This design was run with modified .lib files in place of the original ASAP7 PDK's. Gate delays, capacitances and power were changed (see the excerpt below), so these are not the results of the original ASAP7. The PDK's .lef, .gds and wire RC files are unchanged.

**src/rtl/keypad_scan_fifo_pkg.sv**
```systemverilog
// Shared types and constants for the keypad scanner and its key-code queue.
package keypad_scan_fifo_pkg;

    // Scanner FSM states
    typedef enum logic [1:0] {
        ST_SCAN     = 2'd0,
        ST_DEBOUNCE = 2'd1,
        ST_HELD     = 2'd2,
        ST_RELEASE  = 2'd3
    } kp_state_e;

    localparam int KEYCODE_W = 4;

    // filtered_out bit positions
    localparam int VALID  = 31;
    localparam int OVF    = 30;
    localparam int CNT_HI = 29;
    localparam int CNT_LO = 27;

    // Index of the lowest active-low column; 0 when none is low
    function automatic logic [1:0] lowest_low_col(input logic [3:0] c);
        lowest_low_col = 2'd0;
        for (int i = 3; i >= 0; i--) begin
            if (!c[i]) lowest_low_col = 2'(i);
        end
    endfunction

endpackage

```
**src/rtl/kp_fifo.sv**
```systemverilog
// Small key-code queue with occupancy count and sticky overflow flag.
// Handshake: push and pop are single-cycle strobes sampled on the rising
// edge. A pop is accepted only when the queue is not empty; a push is
// accepted when there is room or when an accepted pop frees a slot in the
// same cycle. A push that finds the queue full with no accepted pop is
// dropped and sets overflow; any accepted pop clears overflow unless a
// drop happens in that same cycle.
module kp_fifo
    import keypad_scan_fifo_pkg::*;
#(
    parameter int DEPTH = 4,
    parameter int W     = KEYCODE_W
) (
    input  logic                         clk,
    input  logic                         reset,
    input  logic                         push,
    input  logic                         pop,
    input  logic [W-1:0]                 data,
    output logic [W-1:0]                 head,
    output logic                         full,
    output logic                         empty,
    output logic [$clog2(DEPTH+1)-1:0]   count,
    output logic                         overflow
);

    localparam int AW = (DEPTH > 1) ? $clog2(DEPTH) : 1;
    localparam int CW = $clog2(DEPTH + 1);

    logic [W-1:0]  mem [DEPTH];
    logic [AW-1:0] rd_ptr;
    logic [AW-1:0] wr_ptr;
    logic          pop_acc;
    logic          push_acc;
    logic          push_drop;

    // Pointers wrap explicitly at DEPTH-1
    function automatic logic [AW-1:0] ptr_inc(input logic [AW-1:0] p);
        ptr_inc = (p == AW'(DEPTH - 1)) ? '0 : p + 1'b1;
    endfunction

    assign empty     = (count == '0);
    assign full      = (count == CW'(DEPTH));
    assign pop_acc   = pop && !empty;
    assign push_acc  = push && (!full || pop_acc);
    assign push_drop = push && full && !pop_acc;
    assign head      = empty ? '0 : mem[rd_ptr];

    // Storage write; contents need no reset since empty masks the head
    always_ff @(posedge clk) begin
        if (push_acc) mem[wr_ptr] <= data;
    end

    // Pointer, occupancy and overflow bookkeeping
    always_ff @(posedge clk) begin
        if (reset) begin
            rd_ptr   <= '0;
            wr_ptr   <= '0;
            count    <= '0;
            overflow <= 1'b0;
        end else begin
            if (push_acc) wr_ptr <= ptr_inc(wr_ptr);
            if (pop_acc)  rd_ptr <= ptr_inc(rd_ptr);
            if (push_acc && !pop_acc)      count <= count + 1'b1;
            else if (pop_acc && !push_acc) count <= count - 1'b1;
            if (push_drop)    overflow <= 1'b1;
            else if (pop_acc) overflow <= 1'b0;
        end
    end

endmodule

```
**src/rtl/keypad_scan_fifo.sv**
```systemverilog
// 4x4 keypad scanner with press/release debouncing feeding a key-code queue.
// Rows are driven one at a time; columns are sampled once per row dwell.
module keypad_scan_fifo
    import keypad_scan_fifo_pkg::*;
#(
    parameter int SCAN_DIV       = 1000,
    parameter int DEBOUNCE_SCANS = 4,
    parameter int FIFO_DEPTH     = 4
) (
    input  logic        clk,
    input  logic        reset,
    input  logic [3:0]  cols,
    output logic [3:0]  rows,
    input  logic        pop,
    output logic [31:0] filtered_out,
    output kp_state_e   dbg_state
);

    localparam int DW = $clog2(SCAN_DIV);
    localparam int MW = $clog2(DEBOUNCE_SCANS + 1);
    localparam int FCW = $clog2(FIFO_DEPTH + 1);
    localparam logic [DW-1:0] DWELL_LAST = DW'(SCAN_DIV - 1);
    localparam logic [MW-1:0] MATCH_LAST = MW'(DEBOUNCE_SCANS - 1);
    localparam logic [MW-1:0] MATCH_ONE  = MW'(1);

    logic [3:0]           cols_s1;
    logic [3:0]           cols_s2;
    logic [DW-1:0]        dwell;
    logic                 sample;
    logic                 all_high;
    kp_state_e            state_q, state_nx;
    logic [1:0]           row_q, row_nx;
    logic [MW-1:0]        match_q, match_nx;
    logic [3:0]           pat_q, pat_nx;
    logic                 push_q, push_nx;
    logic [KEYCODE_W-1:0] code_q, code_nx;

    logic [KEYCODE_W-1:0] fifo_head;
    logic                 fifo_full;
    logic                 fifo_empty;
    logic [FCW-1:0]       fifo_count;
    logic                 fifo_ovf;
    logic [31:0]          status_word;

    assign sample    = (dwell == DWELL_LAST);
    assign all_high  = (cols_s2 == 4'hF);
    assign rows      = ~(4'b0001 << row_q);
    assign dbg_state = state_q;

    // Two-flop synchronizer for the asynchronous column inputs
    always_ff @(posedge clk) begin
        if (reset) begin
            cols_s1 <= 4'hF;
            cols_s2 <= 4'hF;
        end else begin
            cols_s1 <= cols;
            cols_s2 <= cols_s1;
        end
    end

    // Row dwell counter; the last count of each dwell is the sample point
    always_ff @(posedge clk) begin
        if (reset)       dwell <= '0;
        else if (sample) dwell <= '0;
        else             dwell <= dwell + 1'b1;
    end

    // Scanner state, row, match count, latched pattern and push request
    always_ff @(posedge clk) begin
        if (reset) begin
            state_q <= ST_SCAN;
            row_q   <= 2'd0;
            match_q <= '0;
            pat_q   <= 4'hF;
            push_q  <= 1'b0;
            code_q  <= '0;
        end else begin
            state_q <= state_nx;
            row_q   <= row_nx;
            match_q <= match_nx;
            pat_q   <= pat_nx;
            push_q  <= push_nx;
            code_q  <= code_nx;
        end
    end

    // Scan/debounce decisions, taken only at the sample point
    always_comb begin
        state_nx = state_q;
        row_nx   = row_q;
        match_nx = match_q;
        pat_nx   = pat_q;
        push_nx  = 1'b0;
        code_nx  = code_q;
        if (sample) begin
            unique case (state_q)
                ST_SCAN: begin
                    if (all_high) begin
                        row_nx = row_q + 2'd1;
                    end else begin
                        pat_nx   = cols_s2;
                        match_nx = MATCH_ONE;
                        if (DEBOUNCE_SCANS == 1) begin
                            push_nx  = 1'b1;
                            code_nx  = {row_q, lowest_low_col(cols_s2)};
                            state_nx = ST_HELD;
                        end else begin
                            state_nx = ST_DEBOUNCE;
                        end
                    end
                end
                ST_DEBOUNCE: begin
                    if (cols_s2 == pat_q) begin
                        if (match_q == MATCH_LAST) begin
                            push_nx  = 1'b1;
                            code_nx  = {row_q, lowest_low_col(pat_q)};
                            state_nx = ST_HELD;
                        end else begin
                            match_nx = match_q + 1'b1;
                        end
                    end else begin
                        row_nx   = row_q + 2'd1;
                        match_nx = '0;
                        state_nx = ST_SCAN;
                    end
                end
                ST_HELD: begin
                    if (all_high) begin
                        match_nx = MATCH_ONE;
                        if (DEBOUNCE_SCANS == 1) begin
                            row_nx   = row_q + 2'd1;
                            state_nx = ST_SCAN;
                        end else begin
                            state_nx = ST_RELEASE;
                        end
                    end
                end
                ST_RELEASE: begin
                    if (all_high) begin
                        if (match_q == MATCH_LAST) begin
                            row_nx   = row_q + 2'd1;
                            match_nx = '0;
                            state_nx = ST_SCAN;
                        end else begin
                            match_nx = match_q + 1'b1;
                        end
                    end else begin
                        state_nx = ST_HELD;
                    end
                end
                default: state_nx = ST_SCAN;
            endcase
        end
    end

    kp_fifo #(
        .DEPTH (FIFO_DEPTH),
        .W     (KEYCODE_W)
    ) u_fifo (
        .clk      (clk),
        .reset    (reset),
        .push     (push_q),
        .pop      (pop),
        .data     (code_q),
        .head     (fifo_head),
        .full     (fifo_full),
        .empty    (fifo_empty),
        .count    (fifo_count),
        .overflow (fifo_ovf)
    );

    // Assemble the status word from the queue state
    always_comb begin
        status_word                     = '0;
        status_word[VALID]              = !fifo_empty;
        status_word[OVF]                = fifo_ovf;
        status_word[CNT_HI:CNT_LO]      = 3'(fifo_count);
        status_word[KEYCODE_W-1:0]      = fifo_head;
    end

    // Registered status word read by the controller
    always_ff @(posedge clk) begin
        if (reset) filtered_out <= 32'h0;
        else       filtered_out <= status_word;
    end

endmodule

```
**config.mk**
```make
export PLATFORM = asap7
export DESIGN_NAME = keypad_scan_fifo
export DESIGN_NICKNAME = d
export VERILOG_FILES = /design/src/rtl/keypad_scan_fifo_pkg.sv /design/src/rtl/kp_fifo.sv /design/src/rtl/keypad_scan_fifo.sv
export SDC_FILE = /design/constraint.sdc
export NUM_CORES = 1
export LEC_CHECK = 0
export ABC_CLOCK_PERIOD_IN_PS = 250
export BUFFER_PORTS_ARGS = -buffer_cell BUFx2_ASAP7_75t_R
export CAP_MARGIN = 10
export CORE_MARGIN = 1
export CORE_UTILIZATION = 53
export CORNER = WC
export DETAILED_ROUTE_END_ITERATION = 10
export PLACE_DENSITY = 0.84
export SETUP_SLACK_MARGIN = 50.0
export SLEW_MARGIN = 20
export SYNTH_ARGS = -nofsm -noshare
export SYNTH_HDL_FRONTEND = slang
export SYNTH_SLANG_ARGS = --single-unit
export WC_NLDM_LIB_FILES = /design/modified/asap7sc7p5t_AO_RVT_SS_nldm_211120.lib /design/modified/asap7sc7p5t_INVBUF_RVT_SS_nldm_220122.lib /design/modified/asap7sc7p5t_OA_RVT_SS_nldm_211120.lib /design/modified/asap7sc7p5t_SIMPLE_RVT_SS_nldm_211120.lib /design/modified/asap7sc7p5t_SEQ_RVT_SS_nldm_220123.lib
```
**constraint.sdc**
```tcl
# times in ps, capacitances in fF
create_clock -name clk -period 250 [get_ports clk]
set_clock_uncertainty 5 [all_clocks]
set_input_delay 37.5 -clock clk [delete_from_list [all_inputs] [get_ports clk]]
set_output_delay 37.5 -clock clk [all_outputs]
set_load 10 [all_outputs]
```
**asap7_excerpts/config.mk**
```make
# Some lines of asap7/config.mk
# A value set with ?= is a default, which the design's own settings replace.
export DONT_USE_CELLS          = *x1p*_ASAP7* *xp*_ASAP7*
export DONT_USE_CELLS          += SDF* ICG*
export MIN_ROUTING_LAYER       ?= M2
export MIN_CLK_ROUTING_LAYER   ?= M4
export MAX_ROUTING_LAYER       ?= M7
```
**asap7_excerpts/tech.lef**
```lef
# Some lines of asap7/lef/asap7_tech_1x_201209.lef
LAYER M2
  TYPE ROUTING ;
  DIRECTION HORIZONTAL ;
  WIDTH 0.018 ;
  PITCH 0.045 0.036 ;
END M2
LAYER M3
  TYPE ROUTING ;
  DIRECTION VERTICAL ;
  PITCH 0.036 ;
  WIDTH 0.018 ;
END M3
LAYER M4
  TYPE ROUTING ;
  DIRECTION HORIZONTAL ;
  PITCH 0.048 ;
  WIDTH 0.024 ;
END M4
LAYER M5
  TYPE ROUTING ;
  DIRECTION VERTICAL ;
  PITCH 0.048 ;
  WIDTH 0.024 ;
END M5
LAYER M6
  TYPE ROUTING ;
  DIRECTION HORIZONTAL ;
  PITCH 0.064 ;
  WIDTH 0.032 ;
END M6
LAYER M7
  TYPE ROUTING ;
  DIRECTION VERTICAL ;
  PITCH 0.064 ;
  WIDTH 0.032 ;
  TYPE ROUTING ;
  DIRECTION VERTICAL ;
END M7
# Some lines of asap7/lef/asap7sc7p5t_28_R_1x_220121a.lef
SITE asap7sc7p5t
  CLASS CORE ;
  SIZE 0.054 BY 0.270 ;
END asap7sc7p5t
```
**asap7_excerpts/setRC.tcl**
```tcl
# Some lines of asap7/setRC.tcl
# kohm/um and fF/um, for estimates until the routed wires are extracted.
set_layer_rc -layer M2 -resistance 4.62311E-02 -capacitance 1.84542E-01
set_layer_rc -layer M3 -resistance 3.63251E-02 -capacitance 1.53955E-01
set_layer_rc -layer M4 -resistance 2.03083E-02 -capacitance 1.89434E-01
set_layer_rc -layer M5 -resistance 1.93005E-02 -capacitance 1.71593E-01
set_layer_rc -layer M6 -resistance 1.18619E-02 -capacitance 1.76146E-01
set_layer_rc -layer M7 -resistance 1.25311E-02 -capacitance 1.47030E-01
set_wire_rc -signal -resistance 3.23151E-02 -capacitance 1.73323E-01
set_wire_rc -clock -resistance 5.13971E-02 -capacitance 1.44549E-01
```
**asap7_excerpts/modified/cells.lib**
```liberty
/* Modified .lib (not the original ASAP7 values) */
/* Excerpt of the modified library that the flow read. It holds, for a selection of cell families,
   the type with the most instances after synthesis of the first run. It also covers part of the
   worst setup path after synthesis of the first run. Delay tables are given for some arcs of that
   path, cut to the rows and columns near its slews and loads. Of an arc's conditions, only those
   that set its delay on the path are kept. The other tables are samples, cut to their first index
   points. All files have the units and conditions of the first. Other cells, attributes and tables
   are omitted. */
/* /design/modified/asap7sc7p5t_AO_RVT_SS_nldm_211120.lib (modified) */
library (asap7sc7p5t_AO_RVT_SS_nldm_211120) {
  delay_model : table_lookup;
  capacitive_load_unit (1,ff);
  leakage_power_unit : "1pW";
  time_unit : "1ps";
  voltage_unit : "1V";
  nom_voltage : 0.63;
  lu_table_template (delay_template_7x7_x1) {
    variable_1 : input_net_transition;
    variable_2 : total_output_net_capacitance;
  }
  cell (AO21x1_ASAP7_75t_R) {
    area : 0.08748;
    leakage_power () {
      value : 1659.39;
    }
    pin (Y) {
      direction : output;
      function : "(A1 * A2) + (B)";
      timing () {
        related_pin : "A2";
        timing_sense : positive_unate;
        timing_type : combinational;
        cell_rise (delay_template_7x7_x1) {
          index_1 ("10, 20, 40");
          index_2 ("0.72, 1.44");
          values ( \
            "22.0562, 26.4921", \
            "24.8408, 29.2674", \
            "29.5805, 34.048" \
          );
        }
      }
    }
    pin (A1) {
      direction : input;
      capacitance : 0.514506;
    }
    pin (A2) {
      direction : input;
      capacitance : 0.528252;
    }
    pin (B) {
      direction : input;
      capacitance : 0.529141;
    }
  }
}
/* /design/modified/asap7sc7p5t_INVBUF_RVT_SS_nldm_220122.lib (modified) */
library (asap7sc7p5t_INVBUF_RVT_SS_nldm_211120) {
  lu_table_template (delay_template_7x7_x1) {
    variable_1 : input_net_transition;
    variable_2 : total_output_net_capacitance;
  }
  power_lut_template (power_template_7x7_x1) {
    variable_1 : input_transition_time;
    variable_2 : total_output_net_capacitance;
  }
  cell (BUFx2_ASAP7_75t_R) {
    area : 0.0729;
    leakage_power () {
      value : 2112.21;
    }
    pin (Y) {
      direction : output;
      function : "A";
      internal_power () {
        related_pin : "A";
        rise_power (power_template_7x7_x1) {
          index_1 ("5, 10");
          index_2 ("1.44, 2.88");
          values ( \
            "0.264283, 0.27632", \
            "0.260629, 0.272263" \
          );
        }
      }
    }
    pin (A) {
      direction : input;
      capacitance : 0.41533;
    }
  }
  cell (BUFx6f_ASAP7_75t_R) {
    area : 0.1458;
    pin (Y) {
      direction : output;
      function : "A";
      timing () {
        related_pin : "A";
        timing_sense : positive_unate;
        timing_type : combinational;
        cell_fall (delay_template_7x7_x1) {
          index_1 ("10, 20");
          index_2 ("5.76, 11.52");
          values ( \
            "18.618, 22.2474", \
            "20.9251, 24.5948" \
          );
        }
      }
    }
    pin (A) {
      direction : input;
      capacitance : 0.917777;
    }
  }
  cell (INVx1_ASAP7_75t_R) {
    area : 0.04374;
    leakage_power () {
      value : 848.59;
    }
    pin (Y) {
      direction : output;
      function : "!A";
    }
    pin (A) {
      direction : input;
      capacitance : 0.567191;
    }
  }
  cell (INVx4_ASAP7_75t_R) {
    area : 0.08748;
    pin (Y) {
      direction : output;
      function : "!A";
      timing () {
        related_pin : "A";
        timing_sense : negative_unate;
        timing_type : combinational;
        cell_rise (delay_template_7x7_x1) {
          index_1 ("5, 10, 20");
          index_2 ("11.52, 23.04, 46.08");
          values ( \
            "22.8507, 41.0018, 77.2768", \
            "24.6233, 42.7747, 79.0183", \
            "28.214, 46.4929, 82.7427" \
          );
        }
      }
    }
    pin (A) {
      direction : input;
      capacitance : 2.12752;
    }
  }
}
/* /design/modified/asap7sc7p5t_OA_RVT_SS_nldm_211120.lib (modified) */
library (asap7sc7p5t_OA_RVT_SS_nldm_211120) {
  lu_table_template (delay_template_7x7_x1) {
    variable_1 : input_net_transition;
    variable_2 : total_output_net_capacitance;
  }
  cell (OA211x2_ASAP7_75t_R) {
    area : 0.11664;
    pin (Y) {
      direction : output;
      function : "(A1 * B * C) + (A2 * B * C)";
      timing () {
        related_pin : "B";
        timing_sense : positive_unate;
        timing_type : combinational;
        when : "(A1 * !A2 * C)";
        cell_rise (delay_template_7x7_x1) {
          index_1 ("5, 10, 20");
          index_2 ("1.44, 2.88, 5.76");
          values ( \
            "36.1404, 42.1809, 52.3594", \
            "37.4409, 43.5067, 53.6755", \
            "39.8984, 45.9581, 56.1224" \
          );
        }
      }
    }
    pin (A1) {
      direction : input;
      capacitance : 0.402741;
    }
    pin (A2) {
      direction : input;
      capacitance : 0.428449;
    }
    pin (B) {
      direction : input;
      capacitance : 0.324798;
    }
    pin (C) {
      direction : input;
      capacitance : 0.333889;
    }
  }
  cell (OA21x2_ASAP7_75t_R) {
    area : 0.10206;
    leakage_power () {
      value : 2296.03;
    }
    pin (Y) {
      direction : output;
      function : "(A1 * B) + (A2 * B)";
    }
    pin (A1) {
      direction : input;
      capacitance : 0.456574;
    }
    pin (A2) {
      direction : input;
      capacitance : 0.483202;
    }
    pin (B) {
      direction : input;
      capacitance : 0.473131;
    }
  }
}
/* /design/modified/asap7sc7p5t_SIMPLE_RVT_SS_nldm_211120.lib (modified) */
library (asap7sc7p5t_SIMPLE_RVT_SS_nldm_211120) {
  lu_table_template (delay_template_7x7_x1) {
    variable_1 : input_net_transition;
    variable_2 : total_output_net_capacitance;
  }
  power_lut_template (power_template_7x7_x1) {
    variable_1 : input_transition_time;
    variable_2 : total_output_net_capacitance;
  }
  cell (AND2x2_ASAP7_75t_R) {
    area : 0.08748;
    leakage_power () {
      value : 1535.75;
    }
    pin (Y) {
      direction : output;
      function : "(A * B)";
    }
    pin (A) {
      direction : input;
      capacitance : 0.371422;
    }
    pin (B) {
      direction : input;
      capacitance : 0.407022;
    }
  }
  cell (AND3x1_ASAP7_75t_R) {
    area : 0.08748;
    pin (Y) {
      direction : output;
      function : "(A * B * C)";
      timing () {
        related_pin : "A";
        timing_sense : positive_unate;
        timing_type : combinational;
        cell_rise (delay_template_7x7_x1) {
          index_1 ("20, 40, 80");
          index_2 ("0.72, 1.44");
          values ( \
            "30.5632, 35.4939", \
            "35.4859, 40.401", \
            "43.0534, 48.103" \
          );
        }
      }
    }
    pin (A) {
      direction : input;
      capacitance : 0.455394;
    }
    pin (B) {
      direction : input;
      capacitance : 0.42424;
    }
    pin (C) {
      direction : input;
      capacitance : 0.423585;
    }
  }
  cell (NAND2x1_ASAP7_75t_R) {
    area : 0.08748;
    leakage_power () {
      value : 1081.09;
    }
    pin (Y) {
      direction : output;
      function : "(!A) + (!B)";
      timing () {
        related_pin : "A";
        timing_sense : negative_unate;
        timing_type : combinational;
        cell_rise (delay_template_7x7_x1) {
          index_1 ("5, 10");
          index_2 ("0.72, 1.44, 2.88");
          values ( \
            "12.3789, 16.3041, 23.989", \
            "13.7386, 17.6975, 25.4143" \
          );
        }
      }
      internal_power () {
        related_pin : "B";
        rise_power (power_template_7x7_x1) {
          index_1 ("5, 10");
          index_2 ("0.72, 1.44, 2.88");
          values ( \
            "0.181156, 0.186822, 0.190944", \
            "0.173716, 0.180811, 0.185725" \
          );
        }
      }
    }
    pin (A) {
      direction : input;
      capacitance : 0.628931;
    }
    pin (B) {
      direction : input;
      capacitance : 0.628622;
    }
  }
  cell (NOR2x1_ASAP7_75t_R) {
    area : 0.08748;
    leakage_power () {
      value : 960.296;
    }
    pin (Y) {
      direction : output;
      function : "(!A * !B)";
      timing () {
        related_pin : "A";
        timing_sense : negative_unate;
        timing_type : combinational;
        cell_rise (delay_template_7x7_x1) {
          index_1 ("5, 10");
          index_2 ("0.72, 1.44");
          values ( \
            "12.8291, 17.1072", \
            "14.3307, 18.6405" \
          );
        }
      }
    }
    pin (A) {
      direction : input;
      capacitance : 0.799174;
    }
    pin (B) {
      direction : input;
      capacitance : 0.812306;
    }
  }
  cell (OR3x1_ASAP7_75t_R) {
    area : 0.08748;
    leakage_power () {
      value : 1321.91;
    }
    pin (Y) {
      direction : output;
      function : "(A) + (B) + (C)";
      timing () {
        related_pin : "A";
        timing_sense : positive_unate;
        timing_type : combinational;
        cell_rise (delay_template_7x7_x1) {
          index_1 ("5, 10, 20");
          index_2 ("0.72, 1.44, 2.88");
          values ( \
            "11.358, 14.2353, 19.749", \
            "12.3876, 15.2792, 20.8188", \
            "14.4411, 17.3173, 22.7939" \
          );
        }
      }
    }
    pin (A) {
      direction : input;
      capacitance : 0.516228;
    }
    pin (B) {
      direction : input;
      capacitance : 0.480249;
    }
    pin (C) {
      direction : input;
      capacitance : 0.480739;
    }
  }
  cell (TIELOx1_ASAP7_75t_R) {
    area : 0.04374;
    leakage_power () {
      value : 1.10829;
    }
    pin (L) {
      direction : output;
      function : "0";
    }
  }
  cell (XOR2x2_ASAP7_75t_R) {
    area : 0.16038;
    leakage_power () {
      value : 2896.55;
    }
    pin (Y) {
      direction : output;
      function : "(A * !B) + (!A * B)";
      timing () {
        related_pin : "A";
        timing_sense : positive_unate;
        timing_type : combinational;
        when : "!B";
        cell_rise (delay_template_7x7_x1) {
          index_1 ("5, 10, 20");
          index_2 ("1.44, 2.88, 5.76");
          values ( \
            "30.1288, 35.6977, 45.2928", \
            "31.4573, 37.0143, 46.6026", \
            "33.7459, 39.3026, 48.8755" \
          );
        }
      }
    }
    pin (A) {
      direction : input;
      capacitance : 0.787947;
    }
    pin (B) {
      direction : input;
      capacitance : 0.838075;
    }
  }
}
/* /design/modified/asap7sc7p5t_SEQ_RVT_SS_nldm_220123.lib (modified) */
library (asap7sc7p5t_SEQ_RVT_SS_nldm_220123) {
  lu_table_template (delay_template_7x7) {
    variable_1 : input_net_transition;
    variable_2 : total_output_net_capacitance;
  }
  power_lut_template (passive_power_template_7x1) {
    variable_1 : input_transition_time;
  }
  cell (DFFHQNx1_ASAP7_75t_R) {
    area : 0.2916;
    leakage_power () {
      value : 2896.38;
    }
    pin (QN) {
      direction : output;
      function : "IQN";
      timing () {
        related_pin : "CLK";
        timing_sense : non_unate;
        timing_type : rising_edge;
        cell_fall (delay_template_7x7) {
          index_1 ("5, 10, 20");
          index_2 ("0.72, 1.44, 2.88");
          values ( \
            "36.5399, 40.9433, 47.8746", \
            "37.5008, 41.9019, 48.8401", \
            "39.4188, 43.8198, 50.753" \
          );
        }
      }
    }
    pin (CLK) {
      direction : input;
      capacitance : 0.388575;
      internal_power () {
        when : "(!D * !QN)";
        fall_power (passive_power_template_7x1) {
          index_1 ("5, 10");
          values ( \
            "0.934195, 0.929842" \
          );
        }
      }
    }
    pin (D) {
      direction : input;
      capacitance : 0.456512;
    }
    ff (IQN,IQNN) {
      clocked_on : "CLK";
      next_state : "!D";
    }
  }
}
```
# results with the modified .lib
Cells and area after synthesis of the first run, for the excerpt's cell types
Instances and area
  DFFHQNx1: count 67, total area 19.537 um2
  NAND2x1: count 45, total area 3.937 um2
  BUFx2: count 42, total area 3.062 um2
  INVx1: count 30, total area 1.312 um2
  OA21x2: count 25, total area 2.552 um2
  AND2x2: count 19, total area 1.662 um2
  AND3x1: count 19, total area 1.662 um2
  OR3x1: count 19, total area 1.662 um2
  NOR2x1: count 15, total area 1.312 um2
  AO21x1: count 13, total area 1.137 um2
  OA211x2: count 12, total area 1.400 um2
  XOR2x2: count 4, total area 0.642 um2
  BUFx6f: count 4, total area 0.583 um2
  INVx4: count 1, total area 0.087 um2
  TIELOx1: count 1, total area 0.044 um2
  other types (18): count 56, total area 7.582 um2
  total: count 372, total area 48.172 um2

Worst setup path after synthesis of the first run, arc by arc
OpenSTA, ideal clock, no wires.
Launch
  path type: reg-to-reg
  clock arrival at the launching flip-flop: 0.0 ps
Arc by arc
  DFFHQNx1: timing arc CLK->QN, transitions rise->fall, input slew 0.0 ps, fanout 1, load 0.92 fF, arc delay 36.8 ps, output arrival 36.8 ps
  BUFx6f: timing arc A->Y, transitions fall->fall, input slew 17.6 ps, fanout 8, load 6.23 fF, arc delay 20.7 ps, output arrival 57.5 ps
  INVx4: timing arc A->Y, transitions fall->rise, input slew 11.6 ps, fanout 5, load 12.44 fF, arc delay 26.6 ps, output arrival 84.1 ps
  AND5x2: timing arc B->Y, transitions rise->rise, input slew 46.2 ps, fanout 5, load 3.18 fF, arc delay 56.8 ps, output arrival 140.9 ps
  AND3x1: timing arc A->Y, transitions rise->rise, input slew 31.7 ps, fanout 1, load 0.92 fF, arc delay 34.8 ps, output arrival 175.7 ps
  BUFx6f: timing arc A->Y, transitions rise->rise, input slew 19.4 ps, fanout 10, load 5.73 fF, arc delay 19.2 ps, output arrival 194.9 ps
  AO21x1: timing arc A2->Y, transitions rise->rise, input slew 12.9 ps, fanout 1, load 0.32 fF, arc delay 20.4 ps, output arrival 215.4 ps
  OA211x2: timing arc B->Y, transitions rise->rise, input slew 10.7 ps, fanout 1, load 0.92 fF, arc delay 35.4 ps, output arrival 250.8 ps
  BUFx6f: timing arc A->Y, transitions rise->rise, input slew 17.7 ps, fanout 1, load 0.46 fF, arc delay 14.3 ps, output arrival 265.1 ps
End of the path
  arrival: 265.1 ps
  data required time: 231.2 ps
  setup slack: -33.9 ps

# results with the modified .lib
==> flow_summary_export.csv, run 1 <==
group,metric,value,unit
worst_setup_path,count_of_cell_instances_traversed_by_the_critical_path,6,
worst_setup_path,critical_path.reg2reg.startpoint,"cols_s2[1]",
timing,shortest_period_the_worst_path_allows,264,ps
timing,finalHoldViolCount,0,
worst_setup_path,crit_fanout,8,
placement,port_buffers,21,
global_routing,grt_overflow_total,0,
synth,yosysTopAreaCellShare,40.6,%
cells_and_area,layout_overhead_on_the_synthesized_area,25.5,%
floorplan,placement_rows,35,
cts,clk_pin_slew,29,ps
pwr,power.density,14200,nW/um2
worst_setup_path,cell_with_the_largest_stage_delay_on_the_worst_path,"OR4x2_ASAP7_75t_R",
hold_path,hold_path_startpoint,"cols[3]",
cells_and_area,n_fill_cell,410,
synth,netlist_area,48.2,um2
cts,cts_sinks,67,
timing,setup_ws_final,-14.3,ps
synth,yosysSeqAreaShare,40.6,%
cts,cts.root.buffer_cell,"BUFx2_ASAP7_75t_R",
worst_setup_path,critPathMaxStageDelay,50,ps
worst_setup_path,most_used_cell_along_the_critical_path,"OA21x2_ASAP7_75t_R",
cts,cts_tree,"done",
cts,cts_buf_count,9,
synth,synth_commonest_cells,"67 x DFFHQNx1_ASAP7_75t_R, 45 x NAND2x1_ASAP7_75t_R, 42 x BUFx2_ASAP7_75t_R",
global_routing,track_usage,8.04,%
cells_and_area,insertedDiodeCount,0,
cts,clkLatencyLatePin,56,ps
worst_setup_path,crit_required,297,ps
placement,placed_cells_incl_taps,476,
global_routing,global_route_wire_length_before_repair,1.41,mm
route,route.detailed.drc,0,
placement,detailedPlace.worstSlack,-17.0,ps
worst_setup_path,critical_path.startpoint,"cols_s2[1]",
worst_setup_path,path_cells,"BUFx3 -> OR4x2 -> OA21x2 -> OR3x1 -> OA31x2 -> OA21x2",
route,number_of_drc_violations_after_detailed_routing_iteration_0,62,
route,route.antenna.remaining_nets,0,
cells_and_area,stdcell_count,534,
worst_setup_path,reg2regPathDepth,6,
floorplan,fp.dieW,11.5,um
timing,transition_time_at_the_pin_with_the_least_slew_margin,106,ps
worst_setup_path,reg2reg_to,"row_q[1]",
synth,synth.yosys.warnings,1,
pwr,post_layout_power,0.000858,W
synth,syn_area_per_cell,0.129,um2
cts,h-tree-depth,3,
synth,yosys_most_used_dff,"DFFHQNx1_ASAP7_75t_R",
floorplan,initial_utilization,53.6,%
route,vias_per_cell,6.29,
worst_setup_path,startpoint_type,"flop",
cells_and_area,nets_finish,466,
route,detailroute.via_count,3358,
floorplan,core,89.8,um2
global_routing,grt_start_max_net_pins,20,
worst_setup_path,cp_num_buf_inv,1,
cells_and_area,multiInputGateArea,24.6,um2
cells_and_area,post_route_cells_drive_above_1_share,46.3,%
cells_and_area,final_util,67.3,%
outcome,status,"finished, violations left",
floorplan,die_area,133,um2
pwr,vdd_ir_drop_max,0.00651,V
synth,synth_most_common_cell,"DFFHQNx1_ASAP7_75t_R",
timing,setup_repair_after_global_routing_missed_its_margin,"yes",
worst_setup_path,critPathTopFamily,"compound AO/OA/AOI/OAI gates",
timing,report.final.slew_viol_count,0,
floorplan,floorplan.die.height,11.5,um
worst_setup_path,class_of_the_most_critical_setup_path,"flop to flop",
hold_path,type_of_the_most_critical_hold_path,"primary input to flop",
global_routing,grt_pass1_vias,3213,
job,max_cap_violations,0,
timing,slew_headroom,66.8,%
synth,synth_unique_cells,33,
route,post_drt_wl_per_cell,1.63,um
worst_setup_path,critical_path.endpoint_type,"flop",
synth,post-synth-top-area-cell,"DFFHQNx1_ASAP7_75t_R",
cts,clockBufferDepth,2,
pwr,leakagePower,934,nW
floorplan,design.portCount,45,
timing,final_number_of_setup_violating_endpoints,11,
worst_setup_path,crit_path_end,"row_q[1]",
placement,place.detailed.hpwl,568,um
synth,ys_ff_latch,67,
timing,finalCritPeriodShare,106,%
synth,synth-async-reset-ratio,0,%
worst_setup_path,arrival,311,ps
placement,globalplace.congestion,0.544,
outcome,violations_in_the_final_reports,"negative setup slack",
cells_and_area,ff_latch_area,19.6,um2
route,drt-total-wl,870,um
worst_setup_path,reg2reg_slack,-14,ps
timing,max_freq,3780,MHz
route,dr.pass1.iters,4,
synth,synthCells,372,
synth,synthTopCellsByArea,"DFFHQNx1_ASAP7_75t_R 41%, NAND2x1_ASAP7_75t_R 8.2%, BUFx2_ASAP7_75t_R 6.4%",
==> where the power goes <==
group          total [W]  internal, W  switching (W)
sequential      0.000522     0.000521     0.00000160
combinational  0.0000492    0.0000206      0.0000280
clock           0.000286     0.000207      0.0000789
==> registers in the layout, indices dropped and copies added (netlist names), 3 cells and up <==
| register | count |
|---|---|
| code_q | 4 |
| cols_s1 | 4 |
| cols_s2 | 4 |
| dwell | 10 |
| filtered_out | 9 |
| match_q | 3 |
| pat_q | 4 |
| u_fifo.count | 3 |
| u_fifo.mem | 16 |
==> area by class of cell <==
| cell class | instances | share of cell area (%) |
|---|---|---|
| Tie cell | 23 | 1.66 |
| Timing Repair Buffer | 100 | 16.0 |
| Clock inverter | 2 | 0.193 |
| Sequential cell | 67 | 32.3 |
| Tap cell | 70 | 3.38 |
| Clock buffer | 14 | 3.04 |
| Multi-Input combinational cell | 226 | 40.8 |
| Inverter | 32 | 2.58 |
==> layout by cell type, fill, tap and decap left out, types with 5 or more instances in the layout <==
cell / synthesis / final
AND2x2_ASAP7_75t_R: 19 / 18
AND3x1_ASAP7_75t_R: 19 / 16
AO21x1_ASAP7_75t_R: 13 / 13
AOI21x1_ASAP7_75t_R: 8 / 8
BUFx2_ASAP7_75t_R: 42 / 29
BUFx3_ASAP7_75t_R: 0 / 64
BUFx6f_ASAP7_75t_R: 4 / 15
DFFHQNx1_ASAP7_75t_R: 67 / 66
INVx1_ASAP7_75t_R: 30 / 27
NAND2x1_ASAP7_75t_R: 45 / 41
NAND2x2_ASAP7_75t_R: 1 / 5
NOR2x1_ASAP7_75t_R: 15 / 12
OA211x2_ASAP7_75t_R: 12 / 12
OA21x2_ASAP7_75t_R: 25 / 25
OAI21x1_ASAP7_75t_R: 7 / 7
OR2x2_ASAP7_75t_R: 8 / 8
OR3x1_ASAP7_75t_R: 19 / 17
TIELOx1_ASAP7_75t_R: 1 / 23
==> timing repair <==
action                                  4_1_cts  5_1_grt
hold buffers                                  4        0
hold endpoints to repair                      4        0
endpoints found under the setup margin       46       53
gates resized for setup                      37        9
pin swaps                                    31       30
setup buffers                                27       11
==> worst min-delay path, cell delays in order <==
cell               delay [ps]
BUFx2_ASAP7_75t_R          15
BUFx2_ASAP7_75t_R          16
OR2x2_ASAP7_75t_R          18
==> layer usage <==
| layer | share of wire (%) | routed length, um | track usage [%] | vias to the layer above |
|---|---|---|---|---|
| M1 | - | - | - | 1349 |
| M5 | 3.8 | 33 | 2.66 | 0 |
| M4 | 6.4 | 56 | 2.63 | 44 |
| M7 | 0 | 0 | 0 | - |
| M2 | 37 | 324 | 16.3 | 1809 |
| M6 | 0 | 0 | 0 | 0 |
| M3 | 52 | 456 | 17.4 | 156 |
==> per-stage QoR <==
step / hold WS (ps) / setup TNS [ps] / area [um2]
finish: 15.3 / -67.4 / 60.4
global route: 9.12 / -147 / 60.4
CTS: 12.3 / -47.7 / 59.0
detailed placement: 31.3 / -127 / 52.9
global placement: 30.7 / -81.2 / 52.9
floorplan: 30.5 / -87.3 / 49.9
==> worst min-delay path by stage <==
stage,cells after the start,endpoint
final,3,cols_s1[3]
after global routing,3,cols_s1[3]
after CTS,3,cols_s1[3]
after detailed placement,1,cols_s2[1]
after global placement,1,cols_s2[2]
after floorplan,1,cols_s2[0]
==> kinds of logic after synthesis <==
kind of cell              count (synthesis)  share of synthesized area, %
AOI/OAI and AO/OA                        73                          17.3
DFF                                      67                          40.6
other                                     1                        0.0908
xor gates and xnor gates                 10                          3.42
and+or+nand+nor                         143                          28.0
buffers and inverters                    78                          10.6
Power figures use the tool's default switching activity.
==> run 2, diff against run 1 <==
--- a/config.mk
+++ b/config.mk
@@ -9,10 +9,10 @@
 export BUFFER_PORTS_ARGS = -buffer_cell BUFx2_ASAP7_75t_R
 export CAP_MARGIN = 10
 export CORE_MARGIN = 1
-export CORE_UTILIZATION = 53
+export CORE_UTILIZATION = 40
 export CORNER = WC
 export DETAILED_ROUTE_END_ITERATION = 10
-export PLACE_DENSITY = 0.84
+export PLACE_DENSITY = 0.68
 export SETUP_SLACK_MARGIN = 50.0
 export SLEW_MARGIN = 20
 export SYNTH_ARGS = -nofsm -noshare
# results with the modified .lib
==> flow_summary_export.csv, run 2 (synthesized netlist as in run 1, its figures left out) <==
group,metric,value,unit
outcome,status,"finished, violations left",
outcome,violations_in_the_final_reports,"negative setup slack",
floorplan,placement_rows,40,
pwr,post_layout_power,0.000900,W
global_routing,global_route_wire_length_before_repair,1.30,mm
route,number_of_drc_violations_after_detailed_routing_iteration_0,93,
worst_setup_path,cp_num_buf_inv,1,
global_routing,track_usage,5.90,%
route,route.detailed.drc,0,
route,vias_per_cell,5.87,
pwr,clock_power_share,36.1,%
pwr,sequentialPowerShare,58.3,%
pwr,share_comb_of_total_power,5.6,%
cells_and_area,most-common-layout-cells,"66 x DFFHQNx1_ASAP7_75t_R, 48 x BUFx3_ASAP7_75t_R, 35 x NAND2x1_ASAP7_75t_R",
timing,finalHoldViolCount,0,
placement,place.detailed.hpwl,554,um
placement,port_buffers,21,
cells_and_area,n_fill_cell,579,
cells_and_area,regMostFlops,"u_fifo.mem",
timing,setup_ws_final,-7.04,ps
worst_setup_path,cell_with_the_largest_stage_delay_on_the_worst_path,"AND5x2_ASAP7_75t_R",
route,highest_layer,"M5",
pwr,power.density,14800,nW/um2
pwr,vdd_ir_drop_max,0.00844,V
placement,placed_cell_area,52.7,um2
worst_setup_path,path_cells,"XNOR2x1 -> AND5x2 -> AND3x4 -> BUFx6f -> AO21x1 -> OA211x2",
cells_and_area,nets_finish,454,
worst_setup_path,class_of_the_most_critical_setup_path,"flop to flop",
timing,finalCritPeriodShare,103,%
cells_and_area,stdcell_area,60.7,um2
hold_path,type_of_the_most_critical_hold_path,"primary input to flop",
placement,detailedPlace.worstSlack,-11.9,ps
route,detailroute.via_count,3121,
worst_setup_path,critPathTopFamily,"simple AND/OR/NAND/NOR gates",
cells_and_area,largest_reg_flops,16,
cts,cts_tree,"done",
cts,h-tree-depth,3,
cts,clk_pin_slew,21,ps
route,length_of_routed_wiring_on_m2,309,um
cells_and_area,stdcell_count,532,
timing,shortest_period_the_worst_path_allows,257,ps
placement,globalplace.congestion,0.530,
floorplan,design.portCount,45,
placement,placed_cells_incl_taps,482,
floorplan,die_area,168,um2
route,route.antenna.remaining_nets,0,
cts,cts_sinks,67,
cts,cts.root.buffer_cell,"BUFx4_ASAP7_75t_R",
pwr,netSwitchingFraction,12.6,%
global_routing,grt_start_max_net_pins,20,
floorplan,fp.dieW,13.0,um
pwr,net-switching-power,0.000114,W
worst_setup_path,arrival,295,ps
cells_and_area,layout_commonest_cell,"DFFHQNx1_ASAP7_75t_R",
pwr,leakagePower,932,nW
route,dr.pass1.iters,2,
timing,transition_time_at_the_pin_with_the_least_slew_margin,80.0,ps
cells_and_area,insertedDiodeCount,0,
floorplan,initial_utilization,40.9,%
global_routing,grt_pass1_vias,3021,
route,m4_length,53,um
timing,final_number_of_setup_violating_endpoints,9,
timing,slew_headroom,75.0,%
timing,report.final.slew_viol_count,0,
worst_setup_path,crit_fanout,5,
timing,setup_repair_after_global_routing_missed_its_margin,"yes",
worst_setup_path,critPathMaxStageDelay,55,ps
cells_and_area,layout_top_registers,"u_fifo.mem x16, dwell x10, filtered_out x9",
route,drt-total-wl,776,um
timing,max_freq,3890,MHz
global_routing,grt_overflow_total,0,
worst_setup_path,crit_required,288,ps
pwr,cellInternalPower,0.000786,W
cts,cts_buf_count,9,
worst_setup_path,startpoint_type,"flop",
cells_and_area,post_route_cells_drive_above_1_share,46.7,%
route,post_drt_wl_per_cell,1.46,um
worst_setup_path,critical_path.endpoint_type,"flop",
cts,clockBufferDepth,2,
floorplan,core,118,um2
job,max_cap_violations,0,
floorplan,floorplan.die.height,13.0,um
cells_and_area,layout_overhead_on_the_synthesized_area,26.1,%
cts,clkLatencyLatePin,54,ps
route,m3RoutedLength,377,um
## run 2: metal layers
metal | up-vias | global-route usage [%]
M1 | 1326 | -
M2 | 1652 | 12.5
M3 | 107 | 11.7
M4 | 36 | 2.27
M5 | 0 | 2.52
M6 | 0 | 0
M7 | - | 0
## run 2: power by group through the flow
stage | sequential (W) | combinational (W) | clock, W
2_1_floorplan | 0.000542 | 0.0000455 | 0
3_3_place_gp | 0.000541 | 0.0000399 | 0
3_5_place_dp | 0.000541 | 0.0000401 | 0
4_1_cts | 0.000525 | 0.0000478 | 0.000327
5_1_grt | 0.000524 | 0.0000520 | 0.000336
6_report | 0.000525 | 0.0000505 | 0.000325
## run 2: worst min-delay path, stage by stage
cell and delay [ps]:
BUFx2_ASAP7_75t_R 15, BUFx2_ASAP7_75t_R 16, OR2x2_ASAP7_75t_R 18
## run 2: final timing paths
check / startpoint / to / slack [ps] / depth (start not counted)
min reg2reg: cols_s1[3] / cols_s2[3] / 31 / 1
max: cols_s2[0] / code_q[3] / -7 / 6
min: cols[2] / cols_s1[2] / 17 / 3
max reg2reg: cols_s2[0] / code_q[3] / -7 / 6
## run 2: stage by stage
stage                     hold WS, ps  TNS, ps  utilization, %
final                            16.9    -34.3            51.6
after floorplan                  30.5    -87.3               -
after global routing             13.5     -102            51.6
after detailed placement         30.8    -51.9            44.8
after global placement           30.7    -33.7            44.8
after CTS                        15.3    -24.5            50.0
## run 2: layout make-up
| class | count | area, um2 | area share, % |
|---|---|---|---|
| Multi-Input combinational cell | 226 | 25.2 | 41.4 |
| Sequential cell | 67 | 19.6 | 32.2 |
| Clock buffer | 12 | 1.91 | 3.14 |
| Tie cell | 23 | 1.01 | 1.66 |
| Inverter | 32 | 1.60 | 2.64 |
| Timing Repair Buffer | 88 | 8.88 | 14.6 |
| Clock inverter | 4 | 0.292 | 0.480 |
| Tap cell | 80 | 2.33 | 3.84 |
## run 2: timing repair
| item | CTS | global route |
|---|---|---|
| setup buffers | 22 | 7 |
| hold buffers | 4 | 0 |
| pin swaps | 21 | 22 |
| gates cloned | 1 | 0 |
| resized for setup | 45 | 20 |
| endpoints found under the setup margin | 46 | 51 |
| hold endpoints to repair | 4 | 0 |
==> run 3, diff against run 2 <==
--- a/config.mk
+++ b/config.mk
@@ -8,6 +8,7 @@
 export ABC_CLOCK_PERIOD_IN_PS = 250
 export BUFFER_PORTS_ARGS = -buffer_cell BUFx2_ASAP7_75t_R
 export CAP_MARGIN = 10
+export CORE_ASPECT_RATIO = 1.75
 export CORE_MARGIN = 1
 export CORE_UTILIZATION = 40
 export CORNER = WC
# results with the modified .lib
==> flow_summary_export.csv, run 3 (synthesized netlist as in run 1, its figures left out) <==
group,metric,value,unit
floorplan,fp.dieW,10.3,um
cts,clk_pin_slew,21,ps
cells_and_area,final_util,53.8,%
timing,shortest_period_the_worst_path_allows,258,ps
cells_and_area,nets_finish,474,
job,max_cap_violations,0,
cells_and_area,stdcell_count,578,
pwr,post_layout_power,0.000901,W
hold_path,type_of_the_most_critical_hold_path,"primary input to flop",
global_routing,track_usage,6.48,%
timing,finalCritPeriodShare,103,%
cells_and_area,most-common-layout-cells,"69 x BUFx3_ASAP7_75t_R, 66 x DFFHQNx1_ASAP7_75t_R, 33 x NAND2x1_ASAP7_75t_R",
timing,finalHoldViolCount,0,
global_routing,grt_start_max_net_pins,20,
floorplan,placement_rows,53,
cells_and_area,largest_reg_flops,16,
cts,h-tree-depth,3,
placement,globalplace.congestion,0.533,
floorplan,die_area,170,um2
worst_setup_path,critPathTopFamily,"compound AO/OA/AOI/OAI gates",
route,route.antenna.remaining_nets,0,
route,route.detailed.drc,0,
global_routing,grt_overflow_total,0,
route,dr.pass1.iters,4,
cells_and_area,layout_commonest_cell,"BUFx3_ASAP7_75t_R",
global_routing,global_route_wire_length_before_repair,1.41,mm
cells_and_area,layout_overhead_on_the_synthesized_area,32.1,%
cells_and_area,n_fill_cell,579,
timing,transition_time_at_the_pin_with_the_least_slew_margin,90.9,ps
timing,slew_headroom,71.6,%
cts,cts_tree,"done",
timing,final_number_of_setup_violating_endpoints,7,
floorplan,design.portCount,45,
worst_setup_path,path_cells,"BUFx3 -> OR4x2 -> OA21x2 -> OR3x1 -> OA31x2 -> OA21x2",
pwr,power.density,14200,nW/um2
worst_setup_path,crit_required,296,ps
floorplan,initial_utilization,40.7,%
worst_setup_path,most_used_cell_along_the_critical_path,"OA21x2_ASAP7_75t_R",
worst_setup_path,startpoint_type,"flop",
route,drt-total-wl,872,um
global_routing,grt_pass1_vias,3260,
timing,final.hold.worst_slack,16.6,ps
timing,fin_tns_setup,-28.5,ps
placement,port_buffers,21,
cells_and_area,post_route_cells_drive_above_1_share,50.0,%
timing,setup_ws_final,-8.33,ps
floorplan,core,118,um2
timing,report.final.slew_viol_count,0,
worst_setup_path,critical_path.endpoint_type,"flop",
route,detailroute.via_count,3276,
outcome,violations_in_the_final_reports,"negative setup slack",
route,post_drt_wl_per_cell,1.51,um
cells_and_area,layout_top_registers,"u_fifo.mem x16, dwell x10, filtered_out x9",
placement,placed_cells_incl_taps,513,
cells_and_area,regMostFlops,"u_fifo.mem",
worst_setup_path,crit_fanout,8,
pwr,vdd_ir_drop_max,0.00575,V
route,number_of_drc_violations_after_detailed_routing_iteration_0,40,
worst_setup_path,cp_num_buf_inv,1,
timing,setup_repair_after_global_routing_missed_its_margin,"yes",
cts,clkLatencyLatePin,54,ps
floorplan,floorplan.die.height,16.5,um
cells_and_area,insertedDiodeCount,0,
timing,max_freq,3870,MHz
worst_setup_path,critPathMaxStageDelay,47,ps
placement,place.detailed.hpwl,638,um
pwr,leakagePower,996,nW
cts,cts.root.buffer_cell,"BUFx4_ASAP7_75t_R",
cts,cts_buf_count,9,
worst_setup_path,cell_with_the_largest_stage_delay_on_the_worst_path,"OR4x2_ASAP7_75t_R",
worst_setup_path,class_of_the_most_critical_setup_path,"flop to flop",
outcome,status,"finished, violations left",
worst_setup_path,arrival,305,ps
cts,cts_sinks,67,
cts,clockBufferDepth,2,
route,vias_per_cell,5.67,
-- run 3: cell count changes in the layout (fill, tap and decap cells not counted), moves of 2 or more --
| cell | delta |
|---|---|
| AND2x2_ASAP7_75t_R | -3 |
| AND2x4_ASAP7_75t_R | +3 |
| AND3x1_ASAP7_75t_R | -2 |
| AND3x4_ASAP7_75t_R | +2 |
| BUFx3_ASAP7_75t_R | +21 |
| BUFx6f_ASAP7_75t_R | -2 |
| NAND2x1_ASAP7_75t_R | -2 |
| NAND2x2_ASAP7_75t_R | +2 |
-- run 3: repair_timing --
item,in CTS,in global routing
endpoints found under the hold margin,3,1
endpoints found under the setup margin,47,52
pin swaps,39,31
gates resized for setup,50,24
hold buffers,3,1
setup buffers,28,17
-- run 3: per-layer routing --
metal	vias up	wire length (um)	track usage, %
M1	1368	-	-
M2	1765	271	10.4
M3	107	513	15.7
M4	36	50	2.31
M5	0	36	2.83
M6	0	0	0
M7	-	0	0
-- run 3: per-stage QoR --
step | setup slack [ps] | cell area (um2)
after floorplan | -32.0 | 49.9
after global placement | -12.5 | 53.9
after detailed placement | -18.3 | 53.9
after CTS | -7.08 | 60.9
after global routing | -14.4 | 63.7
final | -8.33 | 63.7
-- run 3: path summary, 6_finish.rpt --
| check | startpoint | endpoint | slack, ps | cells past startpoint |
|---|---|---|---|---|
| worst min-delay path | cols[0] | cols_s1[0] | 17 | 3 |
| worst max-delay path | cols_s2[0] | row_q[1] | -8 | 6 |
| worst min register to register | cols_s1[3] | cols_s2[3] | 29 | 1 |
| worst max register to register | cols_s2[0] | row_q[1] | -8 | 6 |
-- run 3: worst reg2reg max path, stage delays in order (launching register included) --
cell and delay (ps):
DFFHQNx1_ASAP7_75t_R 46, BUFx3_ASAP7_75t_R 20, OR4x2_ASAP7_75t_R 48, OA21x2_ASAP7_75t_R 41, OR3x1_ASAP7_75t_R 30, OA31x2_ASAP7_75t_R 34, OA21x2_ASAP7_75t_R 33
-- run 3: power by group --
part / total [W] / internal (W) / switching [W] / leakage [nW]
Clock: 0.000324 / 0.000241 / 0.0000837 / 46.0
Sequential: 0.000525 / 0.000523 / 0.00000160 / 168
Combinational: 0.0000517 / 0.0000226 / 0.0000283 / 782
-- run 3: cell type report --
cell class | count | area (um2) | area share (%)
clock buffers | 12 | 1.91 | 3.00
clock inverters | 4 | 0.292 | 0.458
inverters | 32 | 1.62 | 2.54
multi-input cells | 226 | 25.6 | 40.3
flip-flops and latches | 67 | 19.6 | 30.7
well taps | 106 | 3.09 | 4.86
tie cells | 23 | 1.01 | 1.58
repair buffers | 108 | 10.5 | 16.6
